**src/rtl/powlib_hs_pkg.sv**
```systemverilog
// Shared definitions for the 4-phase handshake arbiter: FSM encoding and
// a constant-foldable ceil(log2) helper used to size index fields.
package powlib_hs_pkg;

  typedef enum logic [1:0] {
    IDLE = 2'd0,
    REQ  = 2'd1,
    REL  = 2'd2
  } hs_state_e;

  function automatic int clog2(input int value);
    int r;
    int v;
    r = 0;
    v = value - 1;
    while (v > 0) begin
      r = r + 1;
      v = v >> 1;
    end
    return r;
  endfunction

endpackage

```
**src/rtl/powlib_rr_arbiter.sv**
```systemverilog
// Combinational round-robin picker: first asserted req at or above ptr,
// wrapping around. Returns one-hot grant, its index and an any flag.
module powlib_rr_arbiter
  import powlib_hs_pkg::*;
#(
  parameter  int N  = 4,
  localparam int GW = (N > 1) ? clog2(N) : 1
) (
  input  logic [N-1:0]  req,
  input  logic [GW-1:0] ptr,
  output logic [N-1:0]  gnt,
  output logic [GW-1:0] gnt_id,
  output logic          any
);

  logic [GW:0]   sum;
  logic [GW-1:0] idx;

  always_comb begin
    gnt    = '0;
    gnt_id = '0;
    any    = 1'b0;
    sum    = '0;
    idx    = '0;
    for (int k = 0; k < N; k++) begin
      // ptr is always < N, so a single subtraction is enough for the wrap
      sum = {1'b0, ptr} + (GW+1)'(k);
      if (sum >= (GW+1)'(N)) begin
        sum = sum - (GW+1)'(N);
      end
      idx = sum[GW-1:0];
      if (!any && req[idx]) begin
        any      = 1'b1;
        gnt[idx] = 1'b1;
        gnt_id   = idx;
      end
    end
  end

endmodule

```
**src/rtl/powlib_hs_arbiter.sv**
```systemverilog
// Source-side controller sharing one 4-phase req/ack crossing among N
// requesters: round-robin grant, word capture into a holding register, REQ/REL sequencing.
module powlib_hs_arbiter
  import powlib_hs_pkg::*;
#(
  parameter  int N  = 4,
  parameter  int W  = 16,
  parameter  int TO = 0,
  localparam int GW = clog2(N)
) (
  input  logic            clk,
  input  logic            rst,
  input  logic [N-1:0]    in_vld,
  input  logic [N*W-1:0]  in_data,
  output logic [N-1:0]    in_rdy,
  output logic            xreq,
  output logic [W-1:0]    xdata,
  input  logic            xack,
  output logic            busy,
  output logic [GW-1:0]   grant_id,
  output logic            err
);

  localparam int CW = (TO > 1) ? clog2(TO) : 1;
  localparam logic [CW-1:0] TO_LAST = CW'((TO > 0) ? TO - 1 : 0);

  // Handshake: a requester's word is consumed in the cycle in_vld[i] & in_rdy[i];
  // in_rdy is a one-cycle registered pulse, so requesters hold in_vld/in_data until then.

  hs_state_e     state;
  hs_state_e     state_nxt;
  logic [GW-1:0] ptr;
  logic [GW-1:0] ptr_nxt;
  logic [CW-1:0] cnt;
  logic [CW-1:0] cnt_nxt;
  logic [N-1:0]  in_rdy_nxt;
  logic [W-1:0]  xdata_nxt;
  logic [GW-1:0] grant_id_nxt;
  logic          err_nxt;

  logic [N-1:0]  arb_gnt;
  logic [GW-1:0] arb_id;
  logic          arb_any;
  logic          grant;
  logic [W-1:0]  words [N];

  for (genvar i = 0; i < N; i++) begin : g_words
    assign words[i] = in_data[i*W +: W];
  end

  powlib_rr_arbiter #(.N(N)) u_rr (
    .req    (in_vld),
    .ptr    (ptr),
    .gnt    (arb_gnt),
    .gnt_id (arb_id),
    .any    (arb_any)
  );

  // A stale ack from the previous transfer blocks any new grant
  assign grant = (state == IDLE) && arb_any && !xack;

  always_comb begin
    state_nxt    = state;
    ptr_nxt      = ptr;
    cnt_nxt      = cnt;
    in_rdy_nxt   = '0;
    xdata_nxt    = xdata;
    grant_id_nxt = grant_id;
    err_nxt      = err;
    case (state)
      IDLE: begin
        if (grant) begin
          state_nxt    = REQ;
          in_rdy_nxt   = arb_gnt;
          xdata_nxt    = words[arb_id];
          grant_id_nxt = arb_id;
          ptr_nxt      = (arb_id == GW'(N-1)) ? '0 : arb_id + GW'(1);
          cnt_nxt      = '0;
        end
      end
      REQ: begin
        if (xack) begin
          state_nxt = REL;
          cnt_nxt   = '0;
        end else if ((TO != 0) && (cnt == TO_LAST)) begin
          state_nxt = REL;
          err_nxt   = 1'b1;
          cnt_nxt   = '0;
        end else begin
          cnt_nxt = cnt + CW'(1);
        end
      end
      REL: begin
        if (!xack) begin
          state_nxt = IDLE;
        end
      end
      default: state_nxt = IDLE;
    endcase
  end

  always_ff @(posedge clk or negedge rst) begin
    if (!rst) begin
      state    <= IDLE;
      ptr      <= '0;
      cnt      <= '0;
      in_rdy   <= '0;
      xreq     <= 1'b0;
      xdata    <= '0;
      busy     <= 1'b0;
      grant_id <= '0;
      err      <= 1'b0;
    end else begin
      state    <= state_nxt;
      ptr      <= ptr_nxt;
      cnt      <= cnt_nxt;
      in_rdy   <= in_rdy_nxt;
      xreq     <= (state_nxt == REQ);
      xdata    <= xdata_nxt;
      busy     <= (state_nxt != IDLE);
      grant_id <= grant_id_nxt;
      err      <= err_nxt;
    end
  end

  a_rdy_onehot: assert property (@(posedge clk) disable iff (!rst) $onehot0(in_rdy));
  a_rdy_xreq:   assert property (@(posedge clk) disable iff (!rst) (in_rdy != '0) |-> xreq);
  a_busy_state: assert property (@(posedge clk) disable iff (!rst) busy == (state != IDLE));
  a_xreq_state: assert property (@(posedge clk) disable iff (!rst) xreq == (state == REQ));

endmodule

```
**config.mk**
```make
export PLATFORM = asap7
export DESIGN_NAME = powlib_hs_arbiter
export DESIGN_NICKNAME = d
export VERILOG_FILES = /design/src/rtl/powlib_hs_pkg.sv /design/src/rtl/powlib_rr_arbiter.sv /design/src/rtl/powlib_hs_arbiter.sv
export SDC_FILE = /design/constraint.sdc
export NUM_CORES = 1
export LEC_CHECK = 0
export BUFFER_PORTS_ARGS = -buffer_cell BUFx3_ASAP7_75t_R
export CORE_MARGIN = 0.75
export CORE_UTILIZATION = 45
export CORNER = BC
export DETAILED_ROUTE_END_ITERATION = 8
export HOLD_SLACK_MARGIN = 8.0
export PLACE_DENSITY = 0.76
export REMOVE_ABC_BUFFERS = 1
export SYNTH_ARGS = -nofsm -noshare
export SYNTH_HDL_FRONTEND = slang
export SYNTH_SLANG_ARGS = --single-unit
```
**constraint.sdc**
```tcl
# times in ps, capacitances in fF
create_clock -name clk -period 320 [get_ports clk]
set_clock_uncertainty 20 [all_clocks]
set_input_delay 64 -clock clk [delete_from_list [all_inputs] [get_ports clk]]
set_output_delay 64 -clock clk [all_outputs]
set_load 5 [all_outputs]
```
Word-level counts from Yosys, hierarchy flattened. Cells that the tools add are included.

Register bits after elaboration: 28. Output and inout port bits: 25. Word-level logic and storage cells: 94. Input bits: 71.

Bitwise operators: 4. Reduce and logical (&&, ||, !) cells: 16. Add/subtract/negate cells: 8. Order comparisons: 13. Equal/unequal tests: 4. Multiplexer cells: 42.

Operators with widths (count): $bmux W16 S2 (1); $mux W16 (2); $mux W2 (12); $mux W4 (6); $ge A3 B3 Y1 const B (4); $lt A2 B3 Y1 const B (4); $mux W1 (12); $or A4 B4 Y4 (3); $logic_and A1 B1 Y1 (9); $bmux W1 S2 (4); $demux W1 S2 (4); $ge A2 B1 Y1 const B (4); $sub A2 B1 Y2 const B (4); $add A2 B2 Y3 const B (2); $pmux W2 S3 (1); $eq A2 B1 Y1 const B (2); $eq A2 B2 Y1 const B (2); $logic_not A1 Y1 (4); $add A2 B1 Y3 const B (1); $ge A2 B3 Y1 const B (1); $not A2 Y3 (1); $add A2 B1 Y2 const B (1); $logic_not A2 Y1 (1); $reduce_and A2 Y1 (1); $reduce_bool A2 Y1 (1).

Logic depth before layout (Yosys ltp). Gate-level depths: netlist of the first run.

Word-level depth: 19. Depth in mapped cells: 8.

Hierarchy. Synthesis of the first run repeated with hierarchy kept, for this count alone.

Cells, all modules: 220. Area total of the unflattened synthesis: 36.392 µm².

By module, submodules not included: powlib_hs_arbiter (cells each 191, area an instance 33.155 µm², sequential area each 10.235 µm², times used 1); powlib_rr_arbiter (cells each 29, area an instance 3.237 µm², sequential area each 0.000 µm², times used 1).

Worst setup path after synthesis of the first run. No wires, ideal clock.

Path kind: input-to-reg. From: input port in_vld[3]. To: register xdata[0]. Arrival time: 199.0 ps. Setup time: 14.9 ps. Path slack: 86.2 ps. Stages: 6. Cells stage by stage: BUFx6f OR4x1 AND2x4 NAND2x1 BUFx6f OA222x2.

Word-level cells in the longest chain between the ends: 16.

RTL lines: from (decl) (line powlib_hs_arbiter.sv:13) `input logic [N-1:0] in_vld,`; $bmux W1 S2 (line powlib_rr_arbiter.sv:32) `if (!any && req[idx]) begin`; $mux W1 (implied by the code) (line powlib_rr_arbiter.sv:32); $mux W1 (line powlib_rr_arbiter.sv:32); $logic_not A1 Y1 (line powlib_rr_arbiter.sv:32); $logic_and A1 B1 Y1 (line powlib_rr_arbiter.sv:32); $mux W1 (line powlib_rr_arbiter.sv:32); $logic_not A1 Y1 (line powlib_rr_arbiter.sv:32); $logic_and A1 B1 Y1 (line powlib_rr_arbiter.sv:32); $mux W1 (line powlib_rr_arbiter.sv:32); $logic_not A1 Y1 (line powlib_rr_arbiter.sv:32); $logic_and A1 B1 Y1 (line powlib_rr_arbiter.sv:32); $mux W2 (line powlib_rr_arbiter.sv:32); $not A2 Y3 (implied by the code) (line powlib_hs_arbiter.sv:75) `xdata_nxt = words[arb_id];`; $bmux W16 S2 (line powlib_hs_arbiter.sv:75); $mux W16 (implied by the code) (2 in series) (line powlib_hs_arbiter.sv:75); to (signal assigned) (line powlib_hs_arbiter.sv:119) `xdata <= xdata_nxt;`; to (decl) (line powlib_hs_arbiter.sv:17) `output logic [W-1:0] xdata,`.

Parallel ways exist; a longest one is shown, timed or not. The select of a mux whose other input is x is not followed. A chain may end at the register's enable or synchronous reset.

Worst setup path in the final report of the first run.
From: register ptr[1]. To: register xdata[5].

Word-level cells in the longest chain between the ends: 18.

RTL lines: from (decl) (line powlib_hs_arbiter.sv:32) `logic [GW-1:0] ptr;`; from (signal assigned) (line powlib_hs_arbiter.sv:115) `ptr <= ptr_nxt;`; branches (longest 18 deep; another with $add A2 B1 Y3).

Parallel ways; which one is timed is not known. The select of a mux whose other input is x is not followed.

==> impl_metrics.tcl, run 1 <==
set metrics [dict create \
    via_per_inst 6.90 \
    ir_drop_uv 5220 \
    wl_m2_microns 232 \
    ant_nets 0 \
    drtIter0Drc 62 \
    power_uw 841 \
    ys_warn_count 1 \
    routabilityCongestion 0.572 \
    cts.sinks 27 \
    finalNonFillerCells 381 \
    area.growth.synth_to_final_pct 32.8 \
    cpMaxStageDelayCell "DFFASRHQNx1" \
    num_io_pins 96 \
    antenna_cells 0 \
    cp.arrival_ps 265 \
    grt_start_max_net_pins 34 \
    cts.repair.resized 0 \
    maxSlewViolCount 0 \
    rsz0062_at_grt "no" \
    clock_latency_ps 37 \
    gr-usage-m4 0.0478 \
    pre_cts_ws_ps 49.0 \
    rows 29 \
    post-dp-hpwl_microns 512 \
    crit_chain "OAI21x1, AO221x2, OAI21x1, BUFx3, AO21x1, OA222x2" \
    min_period_over_period 0.813 \
    max_cap_violations 0 \
    route.m4.wl_microns 96 \
    post-cts-setup-buffer-count 0 \
    design.core.area_sq_um 63.0 \
    placed_area_sq_um 38.5 \
    grt_busiest_layer "M2" \
    synth-seq-area-share 0.350 \
    cts_buffers 3 \
    port_buffers 94 \
    endpoint_kind "flop" \
    slowest_delay_ps 66 \
    p_comb_frac 0.666 \
    n_fill_cell 355 \
    drtPass1Iterations 4 \
    die_width_microns 9.56 \
    synth-seq-cells 27 \
    syn_area_per_cell_sq_um 0.137 \
    pwr-share-seq 0.268 \
    synth.cell_area_sq_um 29.2 \
    power_switching_uw 352 \
    tns_ps 0 \
    drc 0 \
    max_freq_ghz 3.85 \
    dp.cells 376 \
    grt_use_m3 0.186 \
    floorplan.initialDensity 0.464 \
    slew_headroom 0.770 \
    final-setup-viol-count 0 \
    num_vias 2630 \
    crit_top_cell "OAI21x1" \
    use_m2 0.198 \
    cellPowerDensity_nw_per_um2 21700 \
    setup_slack_ps 59.9 \
    grt_first_pass_wirelength_microns 1120 \
    worstMarginPinSlew_ps 73.6 \
    timing.critical_path.max_delay_family "compound AO/OA/AOI/OAI gates" \
    yosysUniqueCellTypes 29 \
    grt-ovfl-total 0 \
    finalHoldViolCount 0 \
    die_area_sq_um 91.4 \
    cts_tree "built" \
    cts_root_buf "BUFx2" \
    ctsLongestPathBuffers 2 \
    wl_per_cell_microns 1.80 \
    cp_max_fo 33 \
    drive_gt1_frac 0.526 \
    p_sw_frac 0.418 \
    first_global_vias 2600 \
    route.m3.wl_microns 322 \
    hp-class "in -> reg" \
    fp.dieH_microns 9.56 \
    internal-power_uw 489 \
    syn_inst 214 \
    period_minus_slack_ps 260 \
    p_leak_nw 19.0 \
    postLayoutCellArea_sq_um 38.8 \
    cp-start-kind "flop" \
    h-tree-depth 1 \
    status "completed" \
    grt_util_all_layers 0.0945 \
    routed_wl_microns 686 \
    clk_pin_slew_ps 34 \
    num-nets-final 395 \
    cp.required_ps 325 \
    crit_buf_inv 1 \
    p_clk_frac 0.066 \
    path_class "reg -> reg" \
]
[repair_timing]
| action | CTS | global route |
|---|---|---|
| hold endpoints to repair | 4 | 0 |
| endpoints found under the setup margin | 0 | 0 |
| hold buffers | 1 | 0 |
[synthesized netlist by cell type, drive strengths merged]
library cell | number | area share
OAI21 | 5 | 0.020
TIEHI | 1 | 0.0015
NAND2 | 4 | 0.012
AND2 | 4 | 0.014
AO22 | 3 | 0.013
DFFASRHQN | 27 | 0.35
NOR2 | 1 | 0.0030
TIELO | 1 | 0.0015
OA211 | 34 | 0.14
XOR2 | 1 | 0.0055
AND4 | 1 | 0.0035
AO221 | 2 | 0.010
OA221 | 9 | 0.072
AO21 | 49 | 0.15
OA21 | 4 | 0.014
OAI22 | 1 | 0.0050
OR2 | 2 | 0.0060
AND3 | 4 | 0.012
OA222 | 7 | 0.042
BUF | 23 | 0.083
OR4 | 1 | 0.0035
INV | 30 | 0.046
[layout by cell type, fill, tap and decap left out, types with 2 or more instances in the layout]
| cell type | instances |
|---|---|
| AND2x2 | 3 |
| AND3x1 | 4 |
| AO21x1 | 49 |
| AO22x1 | 3 |
| BUFx2 | 5 |
| BUFx3 | 101 |
| DFFASRHQNx1 | 27 |
| INVx1 | 28 |
| INVx2 | 2 |
| NAND2x1 | 4 |
| OA211x2 | 34 |
| OA21x2 | 4 |
| OA221x2 | 9 |
| OA222x2 | 7 |
| OAI21x1 | 5 |
| OR2x2 | 2 |
| TIEHIx1 | 27 |
[state kept, by name, indices dropped and copies added, names as in the netlist]
signal	cells
busy	1
grant_id	2
in_rdy	4
ptr	2
state	1
xdata	16
xreq	1
[final timing paths]
check | startpoint | endpoint | slack, ps | depth (start not counted)
max | ptr[1] | xdata[5] | 60 | 6
min | xack | state[1] | 15 | 2
max reg2reg | ptr[1] | xdata[5] | 60 | 6
min reg2reg | grant_id[1] | grant_id[1] | 19 | 1
max in group asynchronous | rst | xdata[9] | 243 | 2
min in group asynchronous | rst | state[1] | 18 | 2
[power groups by stage]
stage	sequential (mW)	clock, mW	combinational (mW)
finish	0.225	0.0557	0.560
global route	0.228	0.0590	0.582
CTS	0.225	0.0560	0.561
detailed placement	0.229	0	0.560
global placement	0.228	0	0.556
floorplan	0.225	0	0.415
[through the flow]
step           hold WS (ps)   util
6_report               15.4  0.617
5_1_grt                13.9  0.617
4_1_cts                14.9  0.617
3_5_place_dp           18.4  0.611
3_3_place_gp           18.4  0.611
2_1_floorplan          17.0      -
[layout make-up]
| class | instances | area, sq um | area share |
|---|---|---|---|
| clock buffers | 4 | 0.292 | 0.00751 |
| tie cells | 28 | 1.22 | 0.0315 |
| multi-input cells | 132 | 15.1 | 0.390 |
| well taps | 58 | 1.69 | 0.0435 |
| repair buffers | 102 | 8.91 | 0.229 |
| inverters | 30 | 1.34 | 0.0345 |
| flip-flops and latches | 27 | 10.2 | 0.264 |
[kinds of logic after synthesis]
logic type	share of synthesized area
compound gates	0.459
buf+inv	0.129
flops	0.350
simple gates	0.0538
other cells	0.00299
xor+xnor	0.00548
[per-layer routing]
metal / part of all wire / vias to the layer above
M3: 0.47 / 206
M6: 0 / 0
M1: - / 979
M5: 0.050 / 0
M7: 0 / -
M2: 0.34 / 1401
M4: 0.14 / 44
Power figures use the tool's default switching activity.
==> inputs of run 2 (changes only) <==
ABC_AREA = 1   (was not set)
PLACE_DENSITY = 0.75   (was 0.76)
clock period = 230 ps   (was 320 ps; I/O delays follow)
==> run 2 against run 1 <==
  * Non-clock buffer count grew 56
  * First-iteration DRC count is 4.8% higher
  * Design area up 49%
  * Synthesized area up 39%
  * Flip-flop and latch count unchanged
  * Core utilization grew 5.0 points
  * Largest cell class unchanged
  * The run now ends with setup timing unresolved
==> impl_metrics.tcl, run 2 <==
set metrics [dict create \
    max_cap_violations 0 \
    grt_start_max_net_pins 28 \
    ys_async_sr_fraction 1.00 \
    synth.area.top_cells "DFFASRHQNx1, NAND2x1, OAI21x1, NOR2x1, NAND2x2" \
    rsz0062_at_grt "yes" \
    cts_root_buf "BUFx2" \
    clock_latency_ps 38 \
    status "finished, violations left" \
    h-tree-depth 1 \
    synth_most_common_cell "NAND2x1" \
    clk_pin_slew_ps 35 \
    grt_util_all_layers 0.0887 \
    routed_wl_microns 858 \
    syn_inst 335 \
    design.core.area_sq_um 86.8 \
    drive_gt1_frac 0.435 \
    setup_slack_ps -43.1 \
    ys.flop_type "DFFASRHQNx1" \
    wl_m2_microns 313 \
    synth-seq-area-share 0.252 \
    via_per_inst 5.71 \
    synth_top_area_share 0.252 \
    largest_reg_flops 16 \
    fp.dieH_microns 11.0 \
    final-setup-viol-count 26 \
    first_global_vias 3402 \
    yosysTopAreaCell "DFFASRHQNx1" \
    cpMaxStageDelayCell "DFFASRHQNx1" \
    mostFrequentLayoutCells "BUFx3, NAND2x1, OAI21x1" \
    cts.sinks 27 \
    drc 0 \
    route.m4.wl_microns 75 \
    path_class "reg -> reg" \
    slew_headroom 0.720 \
    port_buffers 94 \
    floorplan.initialDensity 0.468 \
    worstMarginPinSlew_ps 89.5 \
    post-dp-hpwl_microns 712 \
    wl_per_cell_microns 1.49 \
    area.growth.synth_to_final_pct 42.5 \
    postLayoutCellArea_sq_um 57.8 \
    num_vias 3289 \
    largest-register "xdata" \
    cp-start-kind "flop" \
    die_width_microns 11.0 \
    yosys-top-cells-count "NAND2x1, OAI21x1, INVx1, NOR2x1, DFFASRHQNx1" \
    drtIter0Drc 65 \
    num-nets-final 580 \
    cp_max_fo 8 \
    cts_buffers 3 \
    synth-seq-cells 27 \
    maxSlewViolCount 0 \
    failed_checks "setup timing" \
    period_minus_slack_ps 273 \
    routabilityCongestion 0.552 \
    cp.arrival_ps 280 \
    endpoint_kind "flop" \
    grt-ovfl-total 0 \
    slowest_delay_ps 54 \
    route.m3.wl_microns 418 \
    synth.cell_area_sq_um 40.6 \
    placed_area_sq_um 54.3 \
    biggestRegsByFlops "xdata x16, in_rdy x4" \
    die_area_sq_um 121 \
    syn_area_per_cell_sq_um 0.121 \
    max_freq_ghz 3.66 \
    ant_nets 0 \
    cp.required_ps 236 \
    ys_warn_count 1 \
    final_common_cell "BUFx3" \
    finalHoldViolCount 0 \
    cts_tree "built" \
    yosysUniqueCellTypes 31 \
    ctsLongestPathBuffers 2 \
    hp-class "in -> reg" \
    grt_first_pass_wirelength_microns 1440 \
    min_period_over_period 1.19 \
    drtPass1Iterations 2 \
    crit_chain "BUFx6f, INVx8, NOR2x2, BUFx3, OAI21x1, AOI21x1, NAND2x1, NAND2x2, NAND2x2, BUFx6f, NAND2x1, OAI21x1, NOR2x1, NOR2x2" \
    rows 34 \
    antenna_cells 0 \
    num_io_pins 96 \
]
## run 2: cell count changes after synthesis, moves of 10 or more
| cell | delta |
|---|---|
| AO21x1 | -33 |
| INVx1 | +10 |
| NAND2x1 | +74 |
| NAND2x2 | +17 |
| NAND3x1 | +10 |
| NOR2x1 | +37 |
| OA211x2 | -33 |
| OAI21x1 | +46 |
## run 2: metal layers
layer | vias to the layer above | GRT usage | share of wire
M1 | 1366 | - | -
M2 | 1687 | 0.188 | 0.36
M3 | 184 | 0.188 | 0.49
M4 | 52 | 0.0225 | 0.087
M5 | 0 | 0.0316 | 0.059
M6 | 0 | 0 | 0
M7 | - | 0 | 0
## run 2: final cells by class
| type | instances | area [sq um] |
|---|---|---|
| flip-flops and latches | 27 | 10.2 |
| clock buffers | 4 | 0.292 |
| repair buffers | 158 | 15.0 |
| fillers | 454 | 28.9 |
| inverters | 44 | 2.16 |
| tie cells | 28 | 1.22 |
| well taps | 68 | 1.98 |
| multi-input cells | 247 | 27.0 |
## run 2: timing repair
item / in CTS / in global routing
endpoints found under the setup margin: 26 / 26
resized for setup: 20 / 13
hold buffers: 2 / 2
cloned: 2 / 0
endpoints found under the hold margin: 27 / 2
setup buffers: 10 / 6
pin swaps: 17 / 40
## run 2: cell families after synthesis
kind of cell           Yosys count  synth area share
AND/OR/NAND/NOR                163             0.414
AO/OA/AOI/OAI                   82             0.226
buffers and inverters           59            0.0981
flip-flops                      27             0.252
XOR/XNOR                         2           0.00791
other                            2           0.00216
## run 2: worst max-delay path, delay by kind of cell (launching register included)
family	cells	cell delay (ps)
AO/OA/AOI/OAI	3	33
buffers and inverters	4	64
flip-flops	1	54
AND/OR/NAND/NOR	7	84
## run 2: path summary, 6_finish.rpt
| check | start | end | slack, ps | depth (start not counted) |
|---|---|---|---|---|
| max reg2reg | ptr[0] | xdata[0] | -43 | 14 |
| max | ptr[0] | xdata[0] | -43 | 14 |
| min in group asynchronous | rst | xdata[6] | 16 | 3 |
| min reg2reg | xdata[13] | xdata[13] | 28 | 2 |
| min | in_data[53] | xdata[5] | 8 | 5 |
| max in group asynchronous | rst | ptr[0] | 151 | 3 |
## run 2: per-stage QoR
step,setup slack [ps],hold slack (ps),util,setup TNS (ps),std cells
final,-43.1,8.21,0.667,-899,576
after global routing,-52.5,8.15,0.667,-1117,576
after CTS,-40.9,8.31,0.651,-791,568
after detailed placement,-39.4,27.1,0.626,-792,551
after global placement,-37.6,26.6,0.626,-741,551
after floorplan,-161,9.10,-,-3561,346
Power of run 2 is left out: the tool's default activity adds up to more than one toggle a clock period on the data nets, which glitch-free logic cannot reach.
==> inputs of run 3 (changes only) <==
--- a/config.mk
+++ b/config.mk
@@ -6,5 +6,4 @@
 export NUM_CORES = 1
 export LEC_CHECK = 0
-export ABC_AREA = 1
 export BUFFER_PORTS_ARGS = -buffer_cell BUFx3_ASAP7_75t_R
 export CORE_MARGIN = 0.75
@@ -13,5 +12,5 @@
 export DETAILED_ROUTE_END_ITERATION = 8
 export HOLD_SLACK_MARGIN = 8.0
-export PLACE_DENSITY = 0.75
+export PLACE_DENSITY = 0.78
 export REMOVE_ABC_BUFFERS = 1
 export SYNTH_ARGS = -nofsm -noshare
--- a/constraint.sdc
+++ b/constraint.sdc
@@ -4,3 +4,3 @@
 set_input_delay 46 -clock clk [delete_from_list [all_inputs] [get_ports clk]]
 set_output_delay 46 -clock clk [all_outputs]
-set_load 5 [all_outputs]
+set_load 0.5 [all_outputs]
==> run 3 against run 2 <==
  * The run now ends clean
  * Clock-buffer cell count unchanged
  * Routed wire length down 21%
  * Maximum frequency up 23%
  * First-iteration DRC count up 18%
  * Non-clock buffer count down 41
  * Die area down 24%
  * Largest cell class unchanged
  * Highest routed layer unchanged
==> impl_metrics.tcl, run 3 (synthesis gave the netlist of run 1 again) <==
set metrics [dict create \
    routed_wl_microns 681 \
    mostFrequentLayoutCells "BUFx3, AO21x1, OA211x2" \
    drtPass1Iterations 3 \
    design.core.area_sq_um 63.0 \
    ctsLongestPathBuffers 2 \
    holdPathStages 3 \
    first_global_vias 2562 \
    grt_busiest_layer "M2" \
    ir_drop_uv 6510 \
    port_buffers 94 \
    worstMarginPinSlew_ps 88.8 \
    placed_area_sq_um 39.8 \
    worstHoldStart "xack" \
    biggestRegsByFlops "xdata x16, in_rdy x4" \
    cts_buffers 3 \
    p_leak_nw 20.6 \
    clk_pin_slew_ps 32 \
    antenna_cells 0 \
    grt_use_m3 0.187 \
    rsz0062_at_grt "no" \
    final-setup-viol-count 0 \
    endpoint_kind "flop" \
    reg2reg_to "xdata[8]" \
    cts_tree "built" \
    num_vias 2625 \
    via_per_inst 6.63 \
    regToRegStartpoint "ptr[1]" \
    period_minus_slack_ps 223 \
    use_m2 0.198 \
    cts.repair.resized 0 \
    area.growth.synth_to_final_pct 38.4 \
    num-nets-final 410 \
    cellPowerDensity_nw_per_um2 27300 \
    routabilityCongestion 0.585 \
    maxSlewViolCount 0 \
    final_common_cell "BUFx3" \
    max_cap_violations 0 \
    drc 0 \
    grt_util_all_layers 0.0949 \
    slew_headroom 0.723 \
    num_io_pins 96 \
    h-tree-depth 1 \
    largest-register "xdata" \
    wl_per_cell_microns 1.72 \
    postLayoutCellArea_sq_um 40.5 \
    post-dp-hpwl_microns 524 \
    cp.required_ps 235 \
    rrSetupSlack_ps 7 \
    setup_slack_ps 7.15 \
    ant_nets 0 \
    grt_first_pass_wirelength_microns 1110 \
    grt-ovfl-total 0 \
    cts.sinks 27 \
    min_to "state[1]" \
    finalHoldViolCount 0 \
    ctsHoldBuffers 6 \
    path_class "reg -> reg" \
    drtIter0Drc 77 \
    fp.dieH_microns 9.56 \
    cp-startpoint "ptr[1]" \
    status "completed" \
    post-cts-setup-buffer-count 0 \
    grt_start_max_net_pins 28 \
    largest_reg_flops 16 \
    pre_cts_ws_ps 3.62 \
    die_area_sq_um 91.4 \
    rr_worst_depth 6 \
    cp.arrival_ps 228 \
    cts_root_buf "BUFx2" \
    gr-usage-m4 0.0441 \
    rows 29 \
    max_freq_ghz 4.49 \
    min_period_over_period 0.969 \
    drive_gt1_frac 0.547 \
    die_width_microns 9.56 \
    floorplan.initialDensity 0.464 \
    tns_ps 0 \
    cp-start-kind "flop" \
    cp_max_fo 17 \
    clock_latency_ps 37 \
    hp-class "in -> reg" \
]
==> run 3: cell types whose count changed in the layout (fill, tap and decap cells not counted), sizes merged, moves of 4 or more <==
| cell | change |
|---|---|
| OA221 | +9 |
| INV | -14 |
| BUF | -41 |
| NAND3 | -11 |
| AO21 | +33 |
| AOI21 | -4 |
| OA222 | +7 |
| OA211 | +33 |
| NAND2 | -91 |
| NOR2 | -46 |
| OAI21 | -46 |
==> run 3: worst max-delay path, stage by stage, from the launching register on <==
cell and delay [ps]:
DFFASRHQNx1 61, BUFx3 23, INVx2 6, AO21x1 13
AO21x1 17, OR2x2 37, OA222x2 31
==> run 3: how the worst max path moves through the flow <==
stage,endpoint,cells past startpoint
final,xdata[8],6
after global routing,xdata[8],6
after CTS,xdata[8],6
after detailed placement,xdata[8],5
after global placement,xdata[3],7
after floorplan,xdata[0],4
==> run 3: cell type report <==
class	instances	area, sq um
multi-input cells	132	15.1
clock buffers	4	0.292
tie cells	28	1.22
well taps	58	1.69
inverters	30	1.34
flip-flops and latches	27	10.2
repair buffers	117	10.6
fillers	335	22.5
==> run 3: per-stage QoR <==
step,power [mW],hold WS (ps),utilization,cells
floorplan,0.782,9.10,-,217
global route,1.15,8.11,0.643,396
CTS,1.11,9.37,0.643,396
detailed placement,1.03,19.0,0.631,386
global placement,1.03,18.7,0.631,386
finish,1.10,10.3,0.643,396
==> run 3: layer usage <==
layer  vias up  share of wire  wire length (microns)
M1        1009              -                      -
M2        1358           0.35                    238
M3         214           0.46                    316
M4          44           0.14                     96
M5           0          0.043                     29
M6           0              0                      0
M7           -              0                      0
==> run 3: where the power goes <==
group / internal (mW) / switching (mW)
Sequential: 0.271 / 0.0357
Combinational: 0.419 / 0.303
Clock: 0.0235 / 0.0518
